The PDK used here is ASAP7 with modified .lib files: the timing, capacitance and power values were changed, while the .lef, .gds and wire RC files are unchanged. All results below are for the modified .lib, and differ from what the original PDK gives.

<file path="config.mk">
export PLATFORM = asap7
export DESIGN_NAME = instr_fetch
export DESIGN_NICKNAME = d
export VERILOG_FILES = /design/src/rtl/instr_fetch.sv
export SDC_FILE = /design/constraint.sdc
export NUM_CORES = 1
export LEC_CHECK = 0
export BUFFER_PORTS_ARGS = -buffer_cell BUFx4_ASAP7_75t_R
export CAP_MARGIN = 20
export CORE_ASPECT_RATIO = 0.9
export CORE_MARGIN = 1.5
export CORE_UTILIZATION = 48
export CORNER = TC
export CTS_CLUSTER_DIAMETER = 10
export CTS_CLUSTER_SIZE = 12
export DETAILED_ROUTE_END_ITERATION = 12
export PLACE_DENSITY_LB_ADDON = 0.15
export SYNTH_ARGS = -nofsm -noshare
export SYNTH_HDL_FRONTEND = slang
export SYNTH_SLANG_ARGS = --single-unit
export TC_NLDM_LIB_FILES = /design/modified/asap7sc7p5t_AO_RVT_TT_nldm_211120.lib /design/modified/asap7sc7p5t_INVBUF_RVT_TT_nldm_220122.lib /design/modified/asap7sc7p5t_OA_RVT_TT_nldm_211120.lib /design/modified/asap7sc7p5t_SIMPLE_RVT_TT_nldm_211120.lib /design/modified/asap7sc7p5t_SEQ_RVT_TT_nldm_220123.lib
</file>
<file path="constraint.sdc">
# times in ps, capacitances in fF
create_clock -name clk -period 396 [get_ports clk]
set_clock_uncertainty 10 [all_clocks]
set_input_delay 19.8 -clock clk [delete_from_list [all_inputs] [get_ports clk]]
set_output_delay 19.8 -clock clk [all_outputs]
set_load 5 [all_outputs]
</file>
<file path="src/rtl/instr_fetch.sv">
// instr_fetch: RV32I fetch stage - imem req/ack master feeding a PC-tagged instruction FIFO, with redirect flush.
// Optional feature macro IFETCH_MISALIGN_CHK_EN: misaligned redirects set misalign_err and halt fetching.
module instr_fetch #(
    parameter int unsigned       ADDR_W     = 12,
    parameter logic [ADDR_W-1:0] RESET_PC   = '0,
    parameter int unsigned       FIFO_DEPTH = 2
) (
    input  logic              clk,
    input  logic              rst_n,
    input  logic              redirect_valid,
    input  logic [ADDR_W-1:0] redirect_addr,
    output logic              imem_req,
    output logic [ADDR_W-1:0] imem_addr,
    input  logic              imem_ack,
    input  logic [31:0]       imem_rdata,
    output logic              instr_valid,
    input  logic              instr_ready,
    output logic [31:0]       instr_data,
    output logic [ADDR_W-1:0] instr_pc,
    output logic              misalign_err
);
    localparam int unsigned PTR_W = (FIFO_DEPTH > 1) ? $clog2(FIFO_DEPTH) : 1;
    localparam int unsigned CNT_W = $clog2(FIFO_DEPTH + 1);

    typedef struct packed {
        logic [31:0]       data;
        logic [ADDR_W-1:0] pc;
    } entry_t;

    typedef enum logic [1:0] {
        ST_STALL = 2'd0,
        ST_REQ   = 2'd1,
        ST_DROP  = 2'd2
`ifdef IFETCH_MISALIGN_CHK_EN
        ,
        ST_HALT  = 2'd3
`endif
    } state_t;

`ifdef IFETCH_MISALIGN_CHK_EN
    localparam state_t ST_MIS = ST_HALT;
`else
    localparam state_t ST_MIS = ST_STALL;
`endif

    state_t            r_state, w_state_nxt;
    logic [ADDR_W-1:0] r_fetch_pc, w_fetch_pc_nxt;
    logic [ADDR_W-1:0] r_pending, w_pending_nxt;
    logic [ADDR_W-1:0] r_imem_addr, w_imem_addr_nxt;
    logic              r_imem_req, w_imem_req_nxt;
    logic              r_halt_pend, w_halt_pend_nxt;
    entry_t            r_fifo [FIFO_DEPTH];
    logic [PTR_W-1:0]  r_wr_ptr, r_rd_ptr;
    logic [CNT_W-1:0]  r_count, w_count_nxt;
    logic              r_instr_valid;
    logic              w_push, w_pop, w_misalign;
    logic [ADDR_W-1:0] w_target;

`ifdef IFETCH_MISALIGN_CHK_EN
    logic r_misalign_err, w_misalign_err_nxt;
    assign w_target   = redirect_addr;
    assign w_misalign = redirect_valid && (redirect_addr[1:0] != 2'b00);
`else
    logic w_unused_addr_lo;
    assign w_target         = {redirect_addr[ADDR_W-1:2], 2'b00};
    assign w_misalign       = 1'b0;
    assign w_unused_addr_lo = ^redirect_addr[1:0];
`endif

    function automatic logic [PTR_W-1:0] ptr_inc(input logic [PTR_W-1:0] p);
        return (p == PTR_W'(FIFO_DEPTH - 1)) ? '0 : p + PTR_W'(1);
    endfunction

    // Next-state, fetch PC and FIFO occupancy; redirect takes priority over everything.
    always_comb begin
        w_state_nxt     = r_state;
        w_fetch_pc_nxt  = r_fetch_pc;
        w_pending_nxt   = r_pending;
        w_halt_pend_nxt = r_halt_pend;
        w_push          = 1'b0;
        w_pop           = r_instr_valid && instr_ready && !redirect_valid;
`ifdef IFETCH_MISALIGN_CHK_EN
        w_misalign_err_nxt = redirect_valid ? w_misalign : r_misalign_err;
`endif
        unique case (r_state)
            ST_REQ: begin
                if (redirect_valid) begin
                    if (imem_ack) begin
                        if (w_misalign) w_state_nxt = ST_MIS;
                        else            w_fetch_pc_nxt = w_target;
                    end else begin
                        w_state_nxt     = ST_DROP;
                        w_halt_pend_nxt = w_misalign;
                        if (!w_misalign) w_pending_nxt = w_target;
                    end
                end else if (imem_ack) begin
                    w_push         = 1'b1;
                    w_fetch_pc_nxt = r_fetch_pc + ADDR_W'(4);
                end
            end
            ST_STALL: begin
                if (redirect_valid) begin
                    if (w_misalign) begin
                        w_state_nxt = ST_MIS;
                    end else begin
                        w_state_nxt    = ST_REQ;
                        w_fetch_pc_nxt = w_target;
                    end
                end
            end
            ST_DROP: begin
                if (imem_ack) begin
                    w_halt_pend_nxt = 1'b0;
                    if (redirect_valid ? w_misalign : r_halt_pend) begin
                        w_state_nxt = ST_MIS;
                    end else begin
                        w_state_nxt    = ST_REQ;
                        w_fetch_pc_nxt = redirect_valid ? w_target : r_pending;
                    end
                end else if (redirect_valid) begin
                    w_halt_pend_nxt = w_misalign;
                    if (!w_misalign) w_pending_nxt = w_target;
                end
            end
`ifdef IFETCH_MISALIGN_CHK_EN
            ST_HALT: begin
                if (redirect_valid && !w_misalign) begin
                    w_state_nxt    = ST_REQ;
                    w_fetch_pc_nxt = w_target;
                end
            end
`endif
            default: w_state_nxt = ST_STALL;
        endcase

        w_count_nxt = redirect_valid ? '0 : r_count + CNT_W'(w_push) - CNT_W'(w_pop);
        // Issue only while the FIFO can take the returning word.
        if (w_state_nxt == ST_REQ && w_count_nxt >= CNT_W'(FIFO_DEPTH))
            w_state_nxt = ST_STALL;
        else if (w_state_nxt == ST_STALL && w_count_nxt < CNT_W'(FIFO_DEPTH))
            w_state_nxt = ST_REQ;

        w_imem_req_nxt  = (w_state_nxt == ST_REQ) || (w_state_nxt == ST_DROP);
        w_imem_addr_nxt = (w_state_nxt == ST_DROP) ? r_imem_addr : w_fetch_pc_nxt;
    end

    always_ff @(posedge clk or negedge rst_n) begin
        if (!rst_n) begin
            r_state     <= ST_STALL;
            r_fetch_pc  <= RESET_PC;
            r_pending   <= RESET_PC;
            r_halt_pend <= 1'b0;
            r_imem_req  <= 1'b0;
            r_imem_addr <= RESET_PC;
        end else begin
            r_state     <= w_state_nxt;
            r_fetch_pc  <= w_fetch_pc_nxt;
            r_pending   <= w_pending_nxt;
            r_halt_pend <= w_halt_pend_nxt;
            r_imem_req  <= w_imem_req_nxt;
            r_imem_addr <= w_imem_addr_nxt;
        end
    end

    // Instruction buffer: redirect resets pointers, which also drops any same-cycle pop.
    always_ff @(posedge clk or negedge rst_n) begin
        if (!rst_n) begin
            for (int i = 0; i < int'(FIFO_DEPTH); i++) r_fifo[i] <= '0;
            r_wr_ptr      <= '0;
            r_rd_ptr      <= '0;
            r_count       <= '0;
            r_instr_valid <= 1'b0;
        end else begin
            r_count       <= w_count_nxt;
            r_instr_valid <= (w_count_nxt != '0);
            if (redirect_valid) begin
                r_wr_ptr <= '0;
                r_rd_ptr <= '0;
            end else begin
                if (w_push) begin
                    r_fifo[r_wr_ptr] <= entry_t'{data: imem_rdata, pc: r_fetch_pc};
                    r_wr_ptr         <= ptr_inc(r_wr_ptr);
                end
                if (w_pop) r_rd_ptr <= ptr_inc(r_rd_ptr);
            end
        end
    end

`ifdef IFETCH_MISALIGN_CHK_EN
    always_ff @(posedge clk or negedge rst_n) begin
        if (!rst_n) r_misalign_err <= 1'b0;
        else        r_misalign_err <= w_misalign_err_nxt;
    end
    assign misalign_err = r_misalign_err;
`else
    assign misalign_err = 1'b0;
`endif

    assign imem_req    = r_imem_req;
    assign imem_addr   = r_imem_addr;
    assign instr_valid = r_instr_valid;
    assign instr_data  = r_fifo[r_rd_ptr].data;
    assign instr_pc    = r_fifo[r_rd_ptr].pc;

endmodule

</file>
<file path="asap7_excerpts/config.mk">
# Excerpt of asap7/config.mk
# The design's config.mk overrides what is set with ?=.
export DONT_USE_CELLS          = *x1p*_ASAP7* *xp*_ASAP7*
export DONT_USE_CELLS          += SDF* ICG*
export PLACE_DENSITY ?= 0.60
export MIN_ROUTING_LAYER       ?= M2
export MIN_CLK_ROUTING_LAYER   ?= M4
export MAX_ROUTING_LAYER       ?= M7
</file>
<file path="asap7_excerpts/tech.lef">
# Excerpt of asap7/lef/asap7_tech_1x_201209.lef
LAYER M1
  TYPE ROUTING ;
  DIRECTION VERTICAL ;
  PITCH 0.036 ;
  WIDTH 0.018 ;
END M1
LAYER M2
  TYPE ROUTING ;
  DIRECTION HORIZONTAL ;
  WIDTH 0.018 ;
  PITCH 0.045 0.036 ;
END M2
LAYER M3
  TYPE ROUTING ;
  DIRECTION VERTICAL ;
  PITCH 0.036 ;
  WIDTH 0.018 ;
END M3
LAYER M4
  TYPE ROUTING ;
  DIRECTION HORIZONTAL ;
  PITCH 0.048 ;
  WIDTH 0.024 ;
END M4
LAYER M5
  TYPE ROUTING ;
  DIRECTION VERTICAL ;
  PITCH 0.048 ;
  WIDTH 0.024 ;
END M5
LAYER M6
  TYPE ROUTING ;
  DIRECTION HORIZONTAL ;
  PITCH 0.064 ;
  WIDTH 0.032 ;
END M6
LAYER M7
  TYPE ROUTING ;
  DIRECTION VERTICAL ;
  PITCH 0.064 ;
  WIDTH 0.032 ;
  TYPE ROUTING ;
  DIRECTION VERTICAL ;
END M7
# Excerpt of asap7/lef/asap7sc7p5t_28_R_1x_220121a.lef
SITE asap7sc7p5t
  CLASS CORE ;
  SIZE 0.054 BY 0.270 ;
END asap7sc7p5t
</file>
<file path="asap7_excerpts/setRC.tcl">
# Excerpt of asap7/setRC.tcl
# Resistance in kohm and capacitance in fF, per um of wire. Final timing uses extracted values instead.
set_layer_rc -layer M2 -resistance 4.62311E-02 -capacitance 1.84542E-01
set_layer_rc -layer M3 -resistance 3.63251E-02 -capacitance 1.53955E-01
set_layer_rc -layer M4 -resistance 2.03083E-02 -capacitance 1.89434E-01
set_layer_rc -layer M5 -resistance 1.93005E-02 -capacitance 1.71593E-01
set_layer_rc -layer M6 -resistance 1.18619E-02 -capacitance 1.76146E-01
set_layer_rc -layer M7 -resistance 1.25311E-02 -capacitance 1.47030E-01
set_wire_rc -signal -resistance 3.23151E-02 -capacitance 1.73323E-01
set_wire_rc -clock -resistance 5.13971E-02 -capacitance 1.44549E-01
</file>
<file path="asap7_excerpts/modified/cells.lib">
/* modified .lib (not the original values) */
/* Excerpt of the modified library that the flow read. Cells: for some kinds of gate, the type with
   the most instances after synthesis. Some cells of the worst setup path after layout are included.
   Some of that path's arcs have their delay table, with only the index points near the path's slews
   and loads. Of an arc's conditions, only those that set its delay on the path are kept. Further
   tables are examples, with their first few index points only. All files have the units and
   conditions of the first. Everything else is left out. */
/* /design/modified/asap7sc7p5t_AO_RVT_TT_nldm_211120.lib (modified) */
library (asap7sc7p5t_AO_RVT_TT_nldm_211120) {
  delay_model : table_lookup;
  capacitive_load_unit (1,ff);
  leakage_power_unit : "1pW";
  time_unit : "1ps";
  voltage_unit : "1V";
  nom_voltage : 0.7;
  lu_table_template (delay_template_7x7_x1) {
    variable_1 : input_net_transition;
    variable_2 : total_output_net_capacitance;
  }
  cell (AO21x1_ASAP7_75t_R) {
    area : 0.08748;
    leakage_power () {
      value : 191.706;
    }
    pin (Y) {
      direction : output;
      function : "(A1 * A2) + (B)";
      timing () {
        related_pin : "A1";
        timing_sense : positive_unate;
        timing_type : combinational;
        cell_rise (delay_template_7x7_x1) {
          index_1 ("5, 10");
          index_2 ("0.72, 1.44, 2.88");
          values ( \
            "19.1845, 22.9499, 29.7921", \
            "20.4592, 24.2228, 31.0587" \
          );
        }
      }
    }
    pin (A1) {
      direction : input;
      capacitance : 0.533784;
    }
    pin (A2) {
      direction : input;
      capacitance : 0.547219;
    }
    pin (B) {
      direction : input;
      capacitance : 0.547908;
    }
  }
}
/* /design/modified/asap7sc7p5t_INVBUF_RVT_TT_nldm_220122.lib (modified) */
library (asap7sc7p5t_INVBUF_RVT_TT_nldm_211120) {
  lu_table_template (delay_template_7x7_x1) {
    variable_1 : input_net_transition;
    variable_2 : total_output_net_capacitance;
  }
  cell (BUFx2_ASAP7_75t_R) {
    area : 0.0729;
    leakage_power () {
      value : 347.886;
    }
    pin (Y) {
      direction : output;
      function : "A";
    }
    pin (A) {
      direction : input;
      capacitance : 0.630449;
    }
  }
  cell (BUFx4_ASAP7_75t_R) {
    area : 0.10206;
    pin (Y) {
      direction : output;
      function : "A";
      timing () {
        related_pin : "A";
        timing_sense : positive_unate;
        timing_type : combinational;
        cell_rise (delay_template_7x7_x1) {
          index_1 ("5, 10, 20, 40");
          index_2 ("2.88, 5.76");
          values ( \
            "22.8084, 26.4802", \
            "24.3924, 28.2255", \
            "27.818, 31.474", \
            "34.1862, 37.8426" \
          );
        }
      }
    }
    pin (A) {
      direction : input;
      capacitance : 0.635726;
    }
  }
  cell (BUFx6f_ASAP7_75t_R) {
    area : 0.1458;
    pin (Y) {
      direction : output;
      function : "A";
      timing () {
        related_pin : "A";
        timing_sense : positive_unate;
        timing_type : combinational;
        cell_fall (delay_template_7x7_x1) {
          index_1 ("20, 40");
          index_2 ("46.08, 92.16");
          values ( \
            "44.8875, 69.1469", \
            "50.9282, 75.3095" \
          );
        }
      }
    }
    pin (A) {
      direction : input;
      capacitance : 1.41939;
    }
  }
  cell (INVx1_ASAP7_75t_R) {
    area : 0.04374;
    leakage_power () {
      value : 84.9236;
    }
    pin (Y) {
      direction : output;
      function : "!A";
      timing () {
        related_pin : "A";
        timing_sense : negative_unate;
        timing_type : combinational;
        cell_rise (delay_template_7x7_x1) {
          index_1 ("5, 10");
          index_2 ("0.72, 1.44");
          values ( \
            "6.69994, 9.54601", \
            "8.43838, 11.2674" \
          );
        }
      }
    }
    pin (A) {
      direction : input;
      capacitance : 0.725316;
    }
  }
}
/* /design/modified/asap7sc7p5t_OA_RVT_TT_nldm_211120.lib (modified) */
library (asap7sc7p5t_OA_RVT_TT_nldm_211120) {
  lu_table_template (delay_template_7x7_x1) {
    variable_1 : input_net_transition;
    variable_2 : total_output_net_capacitance;
  }
  power_lut_template (power_template_7x7_x1) {
    variable_1 : input_transition_time;
    variable_2 : total_output_net_capacitance;
  }
  cell (OA21x2_ASAP7_75t_R) {
    area : 0.10206;
    leakage_power () {
      value : 506.793;
    }
    pin (Y) {
      direction : output;
      function : "(A1 * B) + (A2 * B)";
      timing () {
        related_pin : "B";
        timing_sense : positive_unate;
        timing_type : combinational;
        when : "(A1 * !A2)";
        cell_rise (delay_template_7x7_x1) {
          index_1 ("20, 40, 80, 160");
          index_2 ("1.44, 2.88");
          values ( \
            "30.0266, 34.394", \
            "34.8613, 39.2818", \
            "42.1173, 46.6581", \
            "52.2558, 57.0117" \
          );
        }
      }
      internal_power () {
        related_pin : "B";
        when : "(!A1 * A2)";
        rise_power (power_template_7x7_x1) {
          index_1 ("5, 10, 20");
          index_2 ("1.44, 2.88");
          values ( \
            "0.157901, 0.165532", \
            "0.154535, 0.161936", \
            "0.150731, 0.154157" \
          );
        }
      }
    }
    pin (A1) {
      direction : input;
      capacitance : 0.582418;
    }
    pin (A2) {
      direction : input;
      capacitance : 0.614136;
    }
    pin (B) {
      direction : input;
      capacitance : 0.601287;
    }
  }
}
/* /design/modified/asap7sc7p5t_SIMPLE_RVT_TT_nldm_211120.lib (modified) */
library (asap7sc7p5t_SIMPLE_RVT_TT_nldm_211120) {
  lu_table_template (delay_template_7x7_x1) {
    variable_1 : input_net_transition;
    variable_2 : total_output_net_capacitance;
  }
  power_lut_template (power_template_7x7_x1) {
    variable_1 : input_transition_time;
    variable_2 : total_output_net_capacitance;
  }
  cell (AND2x2_ASAP7_75t_R) {
    area : 0.08748;
    leakage_power () {
      value : 313.053;
    }
    pin (Y) {
      direction : output;
      function : "(A * B)";
      timing () {
        related_pin : "A";
        timing_sense : positive_unate;
        timing_type : combinational;
        cell_rise (delay_template_7x7_x1) {
          index_1 ("5, 10");
          index_2 ("1.44, 2.88, 5.76");
          values ( \
            "27.6665, 32.7681, 41.6318", \
            "29.391, 34.4773, 43.3751" \
          );
        }
      }
    }
    pin (A) {
      direction : input;
      capacitance : 0.507492;
    }
    pin (B) {
      direction : input;
      capacitance : 0.552638;
    }
  }
  cell (MAJx2_ASAP7_75t_R) {
    area : 0.13122;
    leakage_power () {
      value : 489.636;
    }
    pin (Y) {
      direction : output;
      function : "(A * B) + (A * C) + (B * C)";
      timing () {
        related_pin : "A";
        timing_sense : positive_unate;
        timing_type : combinational;
        cell_rise (delay_template_7x7_x1) {
          index_1 ("5, 10");
          index_2 ("1.44, 2.88, 5.76");
          values ( \
            "18.0994, 21.3111, 26.7643", \
            "19.3314, 22.5367, 27.9897" \
          );
        }
      }
    }
    pin (A) {
      direction : input;
      capacitance : 0.699213;
    }
    pin (B) {
      direction : input;
      capacitance : 1.31942;
    }
    pin (C) {
      direction : input;
      capacitance : 1.12204;
    }
  }
  cell (NAND2x1_ASAP7_75t_R) {
    area : 0.08748;
    leakage_power () {
      value : 239.037;
    }
    pin (Y) {
      direction : output;
      function : "(!A) + (!B)";
      timing () {
        related_pin : "A";
        timing_sense : negative_unate;
        timing_type : combinational;
        cell_rise (delay_template_7x7_x1) {
          index_1 ("80, 160, 320");
          index_2 ("0.72, 1.44");
          values ( \
            "38.8243, 46.3472", \
            "53.7762, 64.0432", \
            "76.39, 89.9326" \
          );
        }
      }
      internal_power () {
        related_pin : "B";
        rise_power (power_template_7x7_x1) {
          index_1 ("5, 10");
          index_2 ("0.72, 1.44, 2.88");
          values ( \
            "0.116337, 0.120965, 0.124713", \
            "0.11176, 0.115386, 0.11958" \
          );
        }
      }
    }
    pin (A) {
      direction : input;
      capacitance : 1.0991;
    }
    pin (B) {
      direction : input;
      capacitance : 1.09927;
    }
  }
  cell (NOR2x1_ASAP7_75t_R) {
    area : 0.08748;
    leakage_power () {
      value : 137.045;
    }
    pin (Y) {
      direction : output;
      function : "(!A * !B)";
      timing () {
        related_pin : "A";
        timing_sense : negative_unate;
        timing_type : combinational;
        cell_rise (delay_template_7x7_x1) {
          index_1 ("5, 10, 20");
          index_2 ("0.72, 1.44");
          values ( \
            "8.83134, 11.501", \
            "10.2621, 12.9529", \
            "12.5337, 15.5278" \
          );
        }
      }
    }
    pin (A) {
      direction : input;
      capacitance : 1.29175;
    }
    pin (B) {
      direction : input;
      capacitance : 1.31216;
    }
  }
  cell (OR3x1_ASAP7_75t_R) {
    area : 0.08748;
    leakage_power () {
      value : 139.289;
    }
    pin (Y) {
      direction : output;
      function : "(A) + (B) + (C)";
      timing () {
        related_pin : "A";
        timing_sense : positive_unate;
        timing_type : combinational;
        cell_rise (delay_template_7x7_x1) {
          index_1 ("5, 10, 20");
          index_2 ("0.72, 1.44, 2.88");
          values ( \
            "12.2403, 15.0558, 20.4062", \
            "13.782, 16.5921, 21.951", \
            "16.427, 19.2439, 24.6087" \
          );
        }
      }
    }
    pin (A) {
      direction : input;
      capacitance : 0.668405;
    }
    pin (B) {
      direction : input;
      capacitance : 0.62496;
    }
    pin (C) {
      direction : input;
      capacitance : 0.625283;
    }
  }
  cell (TIEHIx1_ASAP7_75t_R) {
    area : 0.04374;
    leakage_power () {
      value : 1.64845;
    }
    pin (H) {
      direction : output;
      function : "1";
    }
  }
  cell (XNOR2x2_ASAP7_75t_R) {
    area : 0.16038;
    leakage_power () {
      value : 342.979;
    }
    pin (Y) {
      direction : output;
      function : "(A * B) + (!A * !B)";
      timing () {
        related_pin : "A";
        timing_sense : positive_unate;
        timing_type : combinational;
        when : "B";
        cell_rise (delay_template_7x7_x1) {
          index_1 ("5, 10");
          index_2 ("1.44, 2.88");
          values ( \
            "27.0364, 31.5991", \
            "28.4619, 33.024" \
          );
        }
      }
    }
    pin (A) {
      direction : input;
      capacitance : 1.15746;
    }
    pin (B) {
      direction : input;
      capacitance : 1.11901;
    }
  }
}
/* /design/modified/asap7sc7p5t_SEQ_RVT_TT_nldm_220123.lib (modified) */
library (asap7sc7p5t_SEQ_RVT_TT_nldm_220123) {
  lu_table_template (delay_template_7x7) {
    variable_1 : input_net_transition;
    variable_2 : total_output_net_capacitance;
  }
  power_lut_template (passive_power_template_7x1) {
    variable_1 : input_transition_time;
  }
  cell (DFFASRHQNx1_ASAP7_75t_R) {
    area : 0.37908;
    leakage_power () {
      value : 383.778;
    }
    pin (QN) {
      direction : output;
      function : "IQN";
      timing () {
        related_pin : "CLK";
        timing_sense : non_unate;
        timing_type : rising_edge;
        cell_fall (delay_template_7x7) {
          index_1 ("10, 20, 40");
          index_2 ("1.44, 2.88");
          values ( \
            "50.8792, 58.6036", \
            "53.7344, 61.4603", \
            "58.5496, 66.2778" \
          );
        }
      }
    }
    pin (CLK) {
      direction : input;
      capacitance : 0.41198;
      internal_power () {
        when : "(!D * !RESETN * !SETN * !QN)";
        rise_power (passive_power_template_7x1) {
          index_1 ("5, 10");
          values ( \
            "0.138847, 0.137336" \
          );
        }
      }
    }
    pin (D) {
      direction : input;
      capacitance : 0.499894;
    }
    pin (RESETN) {
      direction : input;
      capacitance : 0.658413;
    }
    pin (SETN) {
      direction : input;
      capacitance : 0.960711;
    }
    ff (IQN,IQNN) {
      clear : "!SETN";
      clocked_on : "CLK";
      next_state : "!D";
      preset : "!RESETN";
    }
  }
}
</file>
Results with the modified .lib:
**Use of the excerpt's cells after synthesis**

Cells by type:

| cell type | number | area (µm²) |
|---|---|---|
| DFFASRHQNx1 | 133 | 50.418 |
| OA21x2 | 92 | 9.390 |
| NAND2x1 | 87 | 7.611 |
| AO21x1 | 83 | 7.261 |
| INVx1 | 81 | 3.543 |
| NOR2x1 | 47 | 4.112 |
| AND2x2 | 46 | 4.024 |
| BUFx2 | 37 | 2.697 |
| OR3x1 | 15 | 1.312 |
| XNOR2x2 | 6 | 0.962 |
| BUFx6f | 1 | 0.146 |
| MAJx2 | 1 | 0.131 |
| TIEHIx1 | 1 | 0.044 |
| other types (25) | 82 | 9.696 |
| total | 712 | 101.346 |

**Cell delays on the worst setup path of the routed design**

Extracted parasitics: loads include the wires, and delays are computed at the effective capacitance, not at the whole load.

- Kind: flip-flop to output port
- Launch clock arrival: 83.9 ps

Arc by arc:

| cell type | timing arc | edge in and out | wire delay to the input (ps) | input slew (ps) | load (fF) | cell delay (ps) |
|---|---|---|---|---|---|---|
| DFFASRHQNx1 | CLK -> QN | rise -> fall | 0.0 | 13.9 | 2.83 | 59.3 |
| BUFx6f | A -> Y | fall -> fall | 0.2 | 32.4 | 88.41 | 41.6 |
| NAND2x1 | A -> Y | fall -> rise | 57.7 | 200.9 | 0.74 | 59.9 |
| OA21x2 | B -> Y | rise -> rise | 0.1 | 59.3 | 0.83 | 36.5 |
| BUFx4 | A -> Y | rise -> rise | 0.1 | 18.5 | 5.16 | 30.0 |

- Data arrival time: 369.7 ps
- Required time: 366.2 ps
- Path slack: -3.5 ps

Results with the modified .lib:
==> results summary <==
The run finished, with violations left. The checks that failed: negative setup slack. For the worst setup path, the data required time is between 300 and 400 ps. The critical path is of the register to primary output type. The aggregate global routing overflow came out at 0. The clock-pin slew on the worst setup and hold paths is 14 ps. In the synthesized netlist, the cells that appear most often are DFFASRHQNx1_ASAP7_75t_R (133), OA21x2_ASAP7_75t_R (92), NAND2x1_ASAP7_75t_R (87). Global routing used 8.73% of the available tracks across all layers.

The peak supply drop is 5.08 mV. The largest buffer count on any clock path is 2. The final worst hold slack came out at 3.60 ps. Summing all placed instances gives a cell area of about 120 µm². Based on the critical path, the design can be clocked at up to about 2500 MHz. The fraction of the yosys area taken by sequential cells is 49.7%. The number of distinct library cells after synthesis is 38. For this run, the number of Yosys warnings is 1.

The TritonCTS sink count came out at 133. The leakage power figure is 0.202 µW. Among all cell types in the netlist, the one instantiated most often is DFFASRHQNx1_ASAP7_75t_R. The number of H-tree branching levels is 4.

After legalization and detailed placement, the total HPWL measured 1.46 mm. The max-slew violation count is 0. In this run the cell area of the synthesized design comes to 101 µm². The total via count after detailed routing came out at 7597. Of all flip-flops after synthesis, the portion carrying an async set or reset was 100%. The signal arrival time at the worst endpoint came out at between 300 and 400 ps. In the finished design, the share of the clock period the worst path needs comes to 101%. After detailed routing, the number of remaining DRC violations is 0. The height of the chip came out at 16.8 µm. The number of buffers and inverters on the critical path is 2. The worst hold-check path type is input port to register. Entering global routing, the biggest net connects 89 pins. The number of iterations in the first detailed-routing pass is 4. The area enclosed by the die boundary came out at 307 µm². The startpoint type of the worst setup path is a register. The kind of cell with the highest combined delay along the critical path is buffers and inverters. The layout overhead on the synthesized area came out at 32.1%. Ranked by total cell area, the synthesized netlist is headed by DFFASRHQNx1_ASAP7_75t_R (50%), OA21x2_ASAP7_75t_R (9.3%), NAND2x1_ASAP7_75t_R (7.5%), AO21x1_ASAP7_75t_R (7.2%), NOR2x1_ASAP7_75t_R (4.1%). The net total in the final layout is 1119.

The number of flip-flops and latches in the synthesized netlist came out at approximately 130. Walking the worst path, the cells encountered are BUFx6f -> NAND2x1 -> OA21x2 -> BUFx4. The minimum clock period after layout is around 400 ps. The largest fanout on the critical path is 88. The insertion delay of the later-clocked pin in the worst-skew pair is between 80 and 90 ps.

The number of cells produced by synthesis came out at 712. Post-CTS timing repair inserted 0 buffers for setup. The first routing iteration left approximately 220 violations.

The most frequently used flop master after synthesis is DFFASRHQNx1_ASAP7_75t_R. The highest cell delay on the worst timing path is approximately 60 ps. Once layout is done, the placed cells without fillers occupy between 100 and 150 µm². The final number of hold-violating endpoints is 0. The detailed-route vias per instance is 6.42. Setup repair after global routing could not meet its margin everywhere. The floorplan has 50 rows. The effective utilization at floorplan is 49.1%. The root buffer cell is BUFx4_ASAP7_75t_R.

The utilization after layout is 64.9%. Among all stages on the critical path, the largest delay is contributed by NAND2x1_ASAP7_75t_R. The placeable core region is a little over 200 µm². The mean area per synthesized cell came out at around 0.14 µm². Setup violations remaining at the end of the flow were counted as 6. The residual antenna-violating net count after detailed routing came out at 0. The first-pass GRT wire length came out at 3.57 mm. The final worst-path setup slack is -3.52 ps. TritonCTS built the clock tree. The final routed wirelength across all metal layers came out at around 2.2 mm.

The number of I/O pins came out at 108. The detail-routed net length per standard cell came out at 1.83 µm. The final total negative setup slack is -9.29 ps. Of the post-synthesis cell area, the dominant cell type holds roughly 50%.

The number of global-route vias before repair is 7272. The number of I/O port buffers is 104. At the pin with the least slew margin, the transition time is roughly 220 ps.

The worst-case headroom to the max-slew limit came out at 31.0%. The kind of end point of the critical path is a primary output. The number of inserted diodes came out at 0. The number of buffers inserted during clock tree synthesis came out at 17. In the final layout, the share of cells above drive strength 1 is 42.7%.

The horizontal extent of the die is 18.3 µm. The final weighted congestion in routability-driven placement is around 0.54. The max capacitance violation total came out at 0.

The top cell type by total area after synthesis is DFFASRHQNx1_ASAP7_75t_R. The total power per unit cell area came out at between 10000 and 15000 nW/µm².
-- placed cells by master, fill, tap and decap left out, types with 6 or more instances in the layout --
cell type / Yosys / routed
TIEHIx1_ASAP7_75t_R: 1 / 133
OA21x2_ASAP7_75t_R: 92 / 92
BUFx10_ASAP7_75t_R: 0 / 19
OR2x2_ASAP7_75t_R: 7 / 7
OR3x1_ASAP7_75t_R: 15 / 15
OR4x1_ASAP7_75t_R: 6 / 6
NAND2x1_ASAP7_75t_R: 87 / 85
BUFx3_ASAP7_75t_R: 6 / 12
DFFASRHQNx1_ASAP7_75t_R: 133 / 133
BUFx4_ASAP7_75t_R: 0 / 105
AO21x1_ASAP7_75t_R: 83 / 83
AND3x1_ASAP7_75t_R: 10 / 10
NOR2x1_ASAP7_75t_R: 47 / 47
INVx1_ASAP7_75t_R: 81 / 81
OA211x2_ASAP7_75t_R: 10 / 10
XNOR2x2_ASAP7_75t_R: 6 / 6
BUFx2_ASAP7_75t_R: 37 / 135
AND2x2_ASAP7_75t_R: 46 / 46
-- layout make-up --
class	count	area (µm²)
flip-flops and latches	133	50.4
repair buffers	253	22.3
well taps	100	2.92
fillers	1074	72.4
clock buffers	26	4.59
clock inverters	6	0.496
inverters	81	3.54
multi-input cells	450	43.8
tie cells	134	5.86
-- worst reg2reg max path, delay by kind of cell (launching register included) --
kind	cells	stage delay (ps)
simple gates	2	79
buf+inv	2	60
compound gates	2	124
flops	1	62
-- final timing paths --
path | startpoint | end | slack, ps | depth (start not counted)
worst min-delay path | redirect_valid | r_count[1]$_DFF_PN0_ | 4 | 5
min in group asynchronous | rst_n | r_pending[8]$_DFFE_PN0P_ | 5 | 5
worst min register to register | r_pending[1]$_DFFE_PN0P_ | r_fetch_pc[1]$_DFF_PN0_ | 43 | 1
worst max register to register | r_state[1]$_DFF_PN0_ | r_pending[10]$_DFFE_PN0P_ | 54 | 6
max in group asynchronous | rst_n | r_pending[0]$_DFFE_PN0P_ | 307 | 5
worst max-delay path | r_rd_ptr$_DFFE_PN0P_ | instr_data[21] | -4 | 4
-- per-stage QoR --
stage | power, µW | worst slack, ps | std cells
after floorplan | 1260 | 62.3 | 844
after global placement | 1510 | 64.2 | 1017
after detailed placement | 1530 | 60.3 | 1017
after CTS | 1970 | 23.5 | 1183
after global routing | 2060 | -1.60 | 1183
final | 1970 | -3.52 | 1183
-- cells by family after synthesis --
kind of cell | Yosys count | share of synthesized area [%]
simple gates | 230 | 20.5
compound gates | 213 | 21.5
other cells | 2 | 0.0863
xor+xnor | 6 | 0.950
fa+ha+maj | 1 | 0.129
buf+inv | 127 | 7.05
flops | 133 | 49.7
-- sequential cells by signal, summed over array words and instances (netlist names) --
signal	count
r_fifo	88
imem_addr	12
r_fetch_pc	12
r_pending	12
r_count	2
r_state	2
imem_req	1
instr_valid	1
r_halt_pend	1
r_rd_ptr	1
r_wr_ptr	1
-- metal layers --
| metal | wire [µm] | global-route usage [%] |
|---|---|---|
| M2 | 815 | 20.2 |
| M3 | 1090 | 17.7 |
| M4 | 186 | 2.15 |
| M5 | 73 | 2.44 |
| M6 | 0 | 0 |
| M7 | 0 | 0 |
-- repair_timing --
item                                    CTS  global route
hold buffers                            134             0
endpoints found under the setup margin    0            15
hold endpoints to repair                168             0
-- report_power, final --
group          internal [µW]  leakage (µW)  switching [µW]
clock                    205        0.0179             158
sequential               341        0.0302             157
combinational            510         0.154             596
total                   1060         0.202             911
No activity file was read; power rests on OpenSTA's default activity.
